[config.mk]
export PLATFORM = ihp-sg13g2
export DESIGN_NAME = crc16_frame_tx_flat
export DESIGN_NICKNAME = d
export VERILOG_FILES = /design/src/rtl/crc16_frame_tx_if.sv /design/src/rtl/crc16_frame_tx.sv /design/src/flat_wrapper.sv
export SDC_FILE = /design/constraint.sdc
export NUM_CORES = 1
export LEC_CHECK = 0
export BUFFER_PORTS_ARGS = -buffer_cell sg13g2_buf_4
export CORE_MARGIN = 22
export CORE_UTILIZATION = 55
export DETAILED_ROUTE_END_ITERATION = 8
export PLACE_DENSITY = 0.77
export SKIP_LAST_GASP = 1
export SLEW_MARGIN = 20
export SYNTH_ARGS = -nofsm -noshare
export SYNTH_HDL_FRONTEND = slang
export SYNTH_SLANG_ARGS = --single-unit
[constraint.sdc]
create_clock -name clk -period 1.3 [get_ports clk]
set_input_delay 0.065 -clock clk [delete_from_list [all_inputs] [get_ports clk]]
set_output_delay 0.065 -clock clk [all_outputs]
set_load 0.1 [all_outputs]
[src/rtl/crc16_frame_tx_if.sv]
// Stream bundle for crc16_frame_tx: payload-in (s_*) and framed-out (m_*) handshakes.
// master = packet source / serializer side, slave = the framer itself.
interface crc16_frame_tx_if;
   logic [7:0] s_data;
   logic       s_valid;
   logic       s_last;
   logic       s_ready;
   logic [7:0] m_data;
   logic       m_valid;
   logic       m_last;
   logic       m_ready;

   modport master (
      output s_data, s_valid, s_last, m_ready,
      input  s_ready, m_data, m_valid, m_last
   );

   modport slave (
      input  s_data, s_valid, s_last, m_ready,
      output s_ready, m_data, m_valid, m_last
   );
endinterface

[src/rtl/crc16_frame_tx.sv]
// CRC-CCITT (0x1021, init 0xFFFF) transmit framer: passes payload through, appends CRC MSB first.
// Optional frame/error statistics counters are built when CRC16_FRAME_STATS_EN is defined.

module crc16 (
   input  logic        clk,
   input  logic        rst_n,
   input  logic        clr,
   input  logic        clk_en,
   input  logic [7:0]  data,
   output logic [15:0] crc
);
   function automatic logic [15:0] crc_byte(input logic [15:0] c, input logic [7:0] d);
      logic [15:0] r;
      logic        fb;
      r = c;
      for (int i = 7; i >= 0; i--) begin
         fb = r[15] ^ d[i];
         r  = {r[14:0], 1'b0} ^ (fb ? 16'h1021 : 16'h0000);
      end
      return r;
   endfunction

   always_ff @(posedge clk) begin
      if (!rst_n)       crc <= 16'hFFFF;
      else if (!clr)    crc <= 16'hFFFF;
      else if (clk_en)  crc <= crc_byte(crc, data);
   end
endmodule

module crc16_frame_tx #(
   parameter int MAX_LEN = 4095
) (
   input  logic             clk,
   input  logic             reset,
   crc16_frame_tx_if.slave  bus,
   output logic             busy,
   output logic             frame_done,
   output logic             len_err
`ifdef CRC16_FRAME_STATS_EN
   ,
   output logic [15:0]      frame_cnt,
   output logic [7:0]       err_cnt
`endif
);
   typedef enum logic [1:0] {IDLE, PAYLOAD, CRC_HI, CRC_LO} state_t;

   state_t      state;
   logic [11:0] len;
   logic [15:0] crc;
   logic        hs_in;
   logic        s_ready;
   logic        m_valid;
   logic        m_last;
   logic [7:0]  m_data;

   assign hs_in = (state == PAYLOAD) && bus.s_valid && bus.m_ready;
   assign busy  = (state != IDLE);

   // Engine is cleared throughout IDLE so every frame starts from 0xFFFF.
   crc16 u_crc (
      .clk    (clk),
      .rst_n  (1'b1),
      .clr    (state != IDLE),
      .clk_en (hs_in),
      .data   (bus.s_data),
      .crc    (crc)
   );

   always_comb begin
      s_ready = 1'b0;
      m_valid = 1'b0;
      m_last  = 1'b0;
      m_data  = 8'h00;
      case (state)
         PAYLOAD: begin
            s_ready = bus.m_ready;
            m_valid = bus.s_valid;
            m_data  = bus.s_valid ? bus.s_data : 8'h00;
         end
         CRC_HI: begin
            m_valid = 1'b1;
            m_data  = crc[15:8];
         end
         CRC_LO: begin
            m_valid = 1'b1;
            m_last  = 1'b1;
            m_data  = crc[7:0];
         end
         default: ;
      endcase
   end

   assign bus.s_ready = s_ready;
   assign bus.m_valid = m_valid;
   assign bus.m_last  = m_last;
   assign bus.m_data  = m_data;

   always_ff @(posedge clk) begin
      if (reset) begin
         state      <= IDLE;
         len        <= 12'd0;
         frame_done <= 1'b0;
         len_err    <= 1'b0;
      end else begin
         frame_done <= 1'b0;
         len_err    <= 1'b0;
         case (state)
            IDLE: begin
               len <= 12'd0;
               if (bus.s_valid) state <= PAYLOAD;
            end
            PAYLOAD: begin
               if (hs_in) begin
                  len <= len + 12'd1;
                  if (bus.s_last) begin
                     state <= CRC_HI;
                  end else if (len == 12'(MAX_LEN - 1)) begin
                     // Forced cut: remaining source bytes start the next frame.
                     state   <= CRC_HI;
                     len_err <= 1'b1;
                  end
               end
            end
            CRC_HI: begin
               if (bus.m_ready) state <= CRC_LO;
            end
            CRC_LO: begin
               if (bus.m_ready) begin
                  state      <= IDLE;
                  len        <= 12'd0;
                  frame_done <= 1'b1;
               end
            end
            default: state <= IDLE;
         endcase
      end
   end

`ifdef CRC16_FRAME_STATS_EN
   always_ff @(posedge clk) begin
      if (reset) begin
         frame_cnt <= 16'd0;
         err_cnt   <= 8'd0;
      end else begin
         if (frame_done)                 frame_cnt <= frame_cnt + 16'd1;
         if (len_err && err_cnt != 8'hFF) err_cnt  <= err_cnt + 8'd1;
      end
   end
`endif
endmodule

[src/flat_wrapper.sv]
// flat-port wrapper written by rule: the top's interface ports become plain ports
module crc16_frame_tx_flat 
#(
   parameter int MAX_LEN = 4095
)
  (clk, reset, busy, frame_done, len_err, bus_s_data, bus_s_valid, bus_s_last, bus_m_ready, bus_s_ready, bus_m_data, bus_m_valid, bus_m_last);
  crc16_frame_tx_if bus_i ();
  input  logic clk;
  input  logic reset;
  output logic busy;
  output logic frame_done;
  output logic len_err;
  input wire logic [$bits(bus_i.s_data)-1:0] bus_s_data;
  input wire logic [$bits(bus_i.s_valid)-1:0] bus_s_valid;
  input wire logic [$bits(bus_i.s_last)-1:0] bus_s_last;
  input wire logic [$bits(bus_i.m_ready)-1:0] bus_m_ready;
  output wire logic [$bits(bus_i.s_ready)-1:0] bus_s_ready;
  output wire logic [$bits(bus_i.m_data)-1:0] bus_m_data;
  output wire logic [$bits(bus_i.m_valid)-1:0] bus_m_valid;
  output wire logic [$bits(bus_i.m_last)-1:0] bus_m_last;
  assign bus_i.s_data = bus_s_data;
  assign bus_i.s_valid = bus_s_valid;
  assign bus_i.s_last = bus_s_last;
  assign bus_i.m_ready = bus_m_ready;
  assign bus_s_ready = bus_i.s_ready;
  assign bus_m_data = bus_i.m_data;
  assign bus_m_valid = bus_i.m_valid;
  assign bus_m_last = bus_i.m_last;
  crc16_frame_tx #(.MAX_LEN(MAX_LEN)) u_core (.clk(clk), .reset(reset), .bus(bus_i), .busy(busy), .frame_done(frame_done), .len_err(len_err));
endmodule
==> results of run 1 <==
[through the flow]
stage               cells  util [%]  total power, W
finish                308      68.5         0.00213
global route          308      68.5         0.00221
CTS                   308      68.0         0.00214
detailed placement    297      65.5         0.00165
global placement      297      65.5         0.00165
floorplan             267         -         0.00157
[timing repair]
action	4_1_cts	5_1_grt
endpoints found under the hold margin	2	0
endpoints found under the setup margin	1	6
gates resized for setup	1	6
setup buffers	0	0
cloned	0	0
hold buffers	2	0
[power by group through the flow]
stage / sequential (W) / clock [W] / combinational, W
final: 0.00131 / 0.000481 / 0.000339
after CTS: 0.00131 / 0.000499 / 0.000332
after global routing: 0.00131 / 0.000530 / 0.000366
after detailed placement: 0.00132 / 0 / 0.000326
after floorplan: 0.00132 / 0 / 0.000255
after global placement: 0.00132 / 0 / 0.000325
[routing by layer]
metal	vias to the layer above	track usage (%)
Metal1	942	-
Metal2	723	13.8
Metal3	29	9.63
Metal4	0	0.239
Metal5	-	0
[cell usage in the layout (no fill, tap or decap)]
master / synthesis / layout
buf_4: 2 / 32
and4_1: 3 / 3
and2_1: 6 / 5
nor3_2: 1 / 1
mux2_1: 11 / 11
a21oi_1: 14 / 14
nand3b_1: 3 / 3
dfrbpq_1: 32 / 31
nor3_1: 4 / 4
nand2b_1: 2 / 2
nor2b_1: 2 / 2
inv_1: 10 / 10
a21o_2: 1 / 1
dlygate4sd3_1: 0 / 2
buf_1: 2 / 15
tiehi: 1 / 32
nor2_1: 8 / 8
or2_1: 1 / 1
dfrbpq_2: 0 / 1
nand3_1: 16 / 16
a221oi_1: 3 / 3
buf_2: 5 / 3
nor4_1: 3 / 3
a21o_1: 1 / 1
nand4_1: 4 / 4
buf_8: 5 / 3
nor2_2: 1 / 1
or3_1: 3 / 3
nand2_1: 41 / 41
and2_2: 0 / 1
and3_1: 1 / 1
xnor2_1: 17 / 17
o21ai_1: 22 / 22
xor2_1: 8 / 8
a21oi_2: 3 / 3
[how the worst max path moves through the flow]
stage / startpoint / end / slack [ns]
after CTS: u_core.state[1]$_SDFFE_PP0P_ / bus_m_data[5] / 0.03
final: u_core.state[1]$_SDFFE_PP0P_ / busy / 0.10
after floorplan: u_core.state[0]$_SDFFE_PP0P_ / bus_m_data[0] / 0.04
after detailed placement: u_core.state[0]$_SDFFE_PP0P_ / u_core.len[6]$_SDFFE_PP0P_ / 0.22
after global placement: u_core.state[1]$_SDFFE_PP0P_ / u_core.u_crc.crc[10]$_SDFFE_PN1P_ / 0.25
after global routing: u_core.state[1]$_SDFFE_PP0P_ / busy / 0.01
[kinds of logic after synthesis]
kind of cell,count (synthesis)
mux,11
other cells,1
simple gates,99
buf+inv,24
flops,32
xor+xnor,25
compound gates,44
[final cells by class]
cell class                 instances  area [um2]
fill                             325        2040
clock buffer                       9         131
multi-input combinational        179        1880
tie                               32         232
sequential                        32        1570
inverter                          10        54.4
timing repair buffer              46         573
[critical path, stage by stage, from the launching register on]
cell and delay (ns):
dfrbpq_1 0.25, nor2_2 0.11, inv_1 0.06, buf_1 0.12, buf_1 0.20, buf_8 0.16
[registers in the layout, indices dropped and copies added (netlist names)]
register,flops
u_core.len,12
u_core.frame_done,1
u_core.u_crc.crc,16
u_core.len_err,1
u_core.state,2
==> qor.yml, run 1 <==
max_freq_ghz: 0.835
yosys_warnings: 1
drc: 0
die_w_um: 126
setup_violations: 0
clockBufferDepth: 2
drt_iter0_drc: 119
wl_per_cell_um: 20.2
rsz0062_at_grt: "false"
first_pass_iters: 4
switching_share_pct: 21.3
worst_pin_slew_ns: 0.315
gp_congestion: 0.491
wl_metal2_um: 3170
maxSlewViolCount: 0
route.metal3.wl_um: 2900
worstReg2RegEnd: "u_core.len[10]$_SDFFE_PP0P_"
synth-compound-area-share_pct: 11.9
synth-main-ff-cell: "dfrbpq_1"
whs_path_depth: 3
period_share_pct: 92.1
diodes: 0
p_seq_share_pct: 61.5
grt_pass1_wl_um: 10100
viasPerCell: 5.50
synth_comb_area_leader: "simple AND/OR/NAND/NOR gates"
layout.nets: 323
grt_pass1_vias: 1733
die_y_um: 126
layout-drive-gt1-share_pct: 14.9
drv_fanout: 0
htree_num_levels: 3
min_delay_worst_endpoint: "u_core.frame_done$_SDFF_PP0_"
path_max_fanout: 7
hp-start: "bus_m_ready"
crit_type: "reg2out"
antenna_left: 0
r2r_cells: 5
ios: 27
synth_area_um2: 3710
clkSinkCount: 32
vias: 1694
power.switching_w: 0.000454
outcome: "finished clean"
slew-limit-headroom_pct: 87.4
clkTransAtPathRegs_ns: 0.04
synth_area_leader_cell: "dfrbpq_1"
synth-seq-cells: 32
place_ws_ns: 0.217
fin_hold_ws_ns: 0.0714
synth_common_cells: "41 x nand2_1, 32 x dfrbpq_1, 22 x o21ai_1"
cts_root_buffer: "buf_4"
end_kind: "output port"
synthMuxAreaShare_pct: 5.38
route.metal4.wl_um: 149
synth-seq-area-share_pct: 42.2
synth.most_common_cell: "nand2_1"
globalRoute.totalOverflow: 0
timing.final.crit_period_ns: 1.20
p_comb_share_pct: 15.9
syn_to_final_growth_pct: 19.6
yosys.area_share.simple_pct: 23.5
syn_inst: 236
fin_area_um2: 4440
p_leak_nw: 154
layout_setup_ws_ns: 0.103
port-buffer-count: 26
finalHoldViolCount: 0
avgSynthCellArea_um2: 15.7
clockPowerShare_pct: 22.6
antenna_found_initial: 0
cts_tree: "built"
r2r_setup_slack_ns: 0.21
ir_drop_v: 0.00444
r2r_start: "u_core.state[1]$_SDFFE_PP0P_"
fp-row-count: 21
tapCellCount: 0
start_util_pct: 57.3
ys_types: 32
drv_cap: 0
cts_buffers: 9
routed_wl_um: 6220
clk_latency_ns: 0.22
dieArea_um2: 15900
grtUsageTotal_pct: 5.79
setup_tns_ns: 0
pwr_density_cell_nw_per_um2: 480
synth_top_area_share_pct: 42.2
hp-class: "in2reg"
dpl.hpwl_um: 4880
start_kind: "flip-flop"
skew_ns: 0.00590
critPathRequiredTime_ns: 1.24
top_layer: "Metal4"
internal-power_w: 0.00168
synth_area_leaders: "dfrbpq_1 42%, nand2_1 8.0%, xnor2_1 6.6%"
worstPathArrival_ns: 1.13
grt_max_degree: 9
postPlaceCellArea_um2: 4240
synth_xor_area_share_pct: 9.78
core-area_um2: 6480
(Power assumes the default switching activity.)
==> inputs of run 2 (changes only) <==
--- a/config.mk
+++ b/config.mk
@@ -6,6 +6,7 @@
 export NUM_CORES = 1
 export LEC_CHECK = 0
 export BUFFER_PORTS_ARGS = -buffer_cell sg13g2_buf_4
+export CORE_ASPECT_RATIO = 0.75
 export CORE_MARGIN = 22
 export CORE_UTILIZATION = 55
 export DETAILED_ROUTE_END_ITERATION = 8
==> run 2 against run 1 <==
Effect of this change: flip-flop and latch count unchanged; routed wire length increased by 3.7%; critical path depth stayed put; critical path type unchanged; highest routed layer is now Metal5; clock skew is essentially flat; largest power group unchanged; power up 0.19%; global-route usage rose by 0.33 points; die area up 0.47%; fmax is 0.97% higher; clock-buffer cell count did not move; sequential power hardly changed.
==> qor.yml, run 2 (synthesis gave the netlist of run 1 again) <==
post-route-util_pct: 69.3  # was 68.5%
core-area_um2: 6430  # was 6480 um2
r2r_setup_slack_ns: 0.13  # was 0.21 ns
clockBufferDepth: 2  # unchanged
htree_num_levels: 3  # unchanged
wl_metal2_um: 3320  # was 3170 um
syn_to_final_growth_pct: 20.1  # was 19.6%
start_util_pct: 57.7  # was 57.3%
ios: 27  # unchanged
period_share_pct: 91.2  # was 92.1%
layout_common_cells: "41 x nand2_1, 32 x tiehi, 31 x buf_4"  # was 41 x nand2_1, 32 x buf_4, 32 x tiehi
top_register: "u_core.u_crc.crc"  # unchanged
fin_area_um2: 4460  # was 4440 um2
cts_root_buffer: "buf_4"  # unchanged
power.switching_w: 0.000455  # was 0.000454 W
route.metal4.wl_um: 63  # was 149 um
layout-drive-gt1-share_pct: 15.5  # was 14.9%
worstPathArrival_ns: 1.12  # was 1.13 ns
drv_cap: 0  # unchanged
grt_pass1_wl_um: 10500  # was 10100 um
switching_share_pct: 21.3  # about the same
drc: 0  # unchanged
die_w_um: 139  # was 126 um
finalHoldViolCount: 0  # unchanged
layout_setup_ws_ns: 0.114  # was 0.103 ns
largest_register_ffs: 16  # unchanged
route.metal3.wl_um: 3060  # was 2900 um
drv_fanout: 0  # unchanged
wl_per_cell_um: 20.9  # was 20.2 um
critPathRequiredTime_ns: 1.24  # about the same
end_kind: "output port"  # unchanged
setup_violations: 0  # unchanged
gp_congestion: 0.491  # about the same
tapCellCount: 0  # unchanged
mostFrequentLayoutCell: "nand2_1"  # unchanged
grt_pass1_vias: 1748  # was 1733
first_pass_iters: 4  # unchanged
clkTransAtPathRegs_ns: 0.04  # about the same
dp.cells: 298  # was 297
dpl.hpwl_um: 5210  # was 4880 um
final_cell_count_no_fill: 309  # was 308
pwr_density_cell_nw_per_um2: 479  # was 480 nW/um2
clockPowerShare_pct: 22.5  # was 22.6%
grtUsageTotal_pct: 6.12  # was 5.79%
reg.largest.list: "u_core.u_crc.crc x16, u_core.len x12, u_core.state x2"  # unchanged
place_ws_ns: 0.124  # was 0.217 ns
maxSlewViolCount: 0  # unchanged
worst_pin_slew_ns: 0.249  # was 0.315 ns
antenna_found_initial: 0  # unchanged
cts_tree: "built"  # unchanged
outcome: "finished clean"  # unchanged
timing.final.crit_period_ns: 1.19  # was 1.20 ns
die_y_um: 115  # was 126 um
fp-row-count: 18  # was 21
globalRoute.totalOverflow: 0  # unchanged
ir_drop_v: 0.00543  # was 0.00444 V
hp-class: "in2reg"  # unchanged
drt_iter0_drc: 87  # was 119
slew-limit-headroom_pct: 90.1  # was 87.4%
skew_ns: 0.00601  # was 0.00590 ns
p_seq_share_pct: 61.4  # was 61.5%
viasPerCell: 5.48  # was 5.50
internal-power_w: 0.00168  # about the same
crit_type: "reg2out"  # unchanged
p_leak_nw: 148  # was 154 nW
layout.nets: 324  # was 323
port-buffer-count: 26  # unchanged
clkSinkCount: 32  # unchanged
clk_latency_ns: 0.22  # about the same
max_freq_ghz: 0.843  # was 0.835 GHz
grt_max_degree: 9  # unchanged
dieArea_um2: 16000  # was 15900 um2
rsz0062_at_grt: "false"  # unchanged
p_comb_share_pct: 16.0  # was 15.9%
postPlaceCellArea_um2: 4250  # was 4240 um2
setup_tns_ns: 0  # unchanged
cts_setup_buffers: 0  # unchanged
vias: 1693  # was 1694
antenna_left: 0  # unchanged
path_max_fanout: 8  # was 7
start_kind: "flip-flop"  # unchanged
cts_buffers: 9  # unchanged
diodes: 0  # unchanged
routed_wl_um: 6450  # was 6220 um
run 2: cell count changes in the layout (fill, tap and decap cells not counted), sizes merged:
cell / change
buf: +1
run 2: layout make-up:
type	instances	area, um2
Multi-Input combinational cell	179	1880
Fill cell	326	1980
Timing Repair Buffer	47	593
Clock buffer	9	131
Tie cell	32	232
Inverter	10	54.4
Sequential cell	32	1570
run 2: routing by layer:
| layer | GRT usage, % | part of all wire [%] | vias up |
|---|---|---|---|
| Metal5 | 0 | 0.031 | - |
| Metal4 | 0 | 0.98 | 2 |
| Metal3 | 10.3 | 47 | 22 |
| Metal2 | 14.9 | 52 | 726 |
| Metal1 | - | - | 943 |
run 2: power by group through the flow:
stage	clock network (W)	registers, W	logic, W
after detailed placement	0	0.00132	0.000329
after global routing	0.000532	0.00131	0.000370
after CTS	0.000498	0.00131	0.000342
after global placement	0	0.00132	0.000326
after floorplan	0	0.00132	0.000255
final	0.000481	0.00131	0.000343
run 2: what timing repair did:
| item | CTS | global route |
|---|---|---|
| gates cloned | 0 | 0 |
| hold endpoints to repair | 5 | 0 |
| pin swaps | 0 | 1 |
| hold buffers | 2 | 0 |
| setup endpoints to repair | 6 | 7 |
| gates resized for setup | 8 | 2 |
run 2: per-stage QoR:
step / power [W] / hold WS, ns
2_1_floorplan: 0.00157 / 0.118
3_3_place_gp: 0.00165 / 0.233
3_5_place_dp: 0.00165 / 0.234
4_1_cts: 0.00215 / 0.0608
5_1_grt: 0.00222 / 0.0767
6_report: 0.00214 / 0.0753
run 2: worst max-delay path: stages, from the launching register on:
cell and delay, ns:
dfrbpq_2 0.23, and2_1 0.13, buf_2 0.13, nand2_1 0.07, o21ai_1 0.18, buf_8 0.16
run 2: worst paths after layout:
path / from / to / depth (start not counted)
worst max register to register: u_core.state[1]$_SDFFE_PP0P_ / u_core.u_crc.crc[8]$_SDFFE_PN1P_ / 5
worst min register to register: u_core.len[2]$_SDFFE_PP0P_ / u_core.len[2]$_SDFFE_PP0P_ / 2
worst min-delay path: bus_m_ready / u_core.frame_done$_SDFF_PP0_ / 3
worst max-delay path: u_core.state[0]$_SDFFE_PP0P_ / bus_m_data[6] / 5
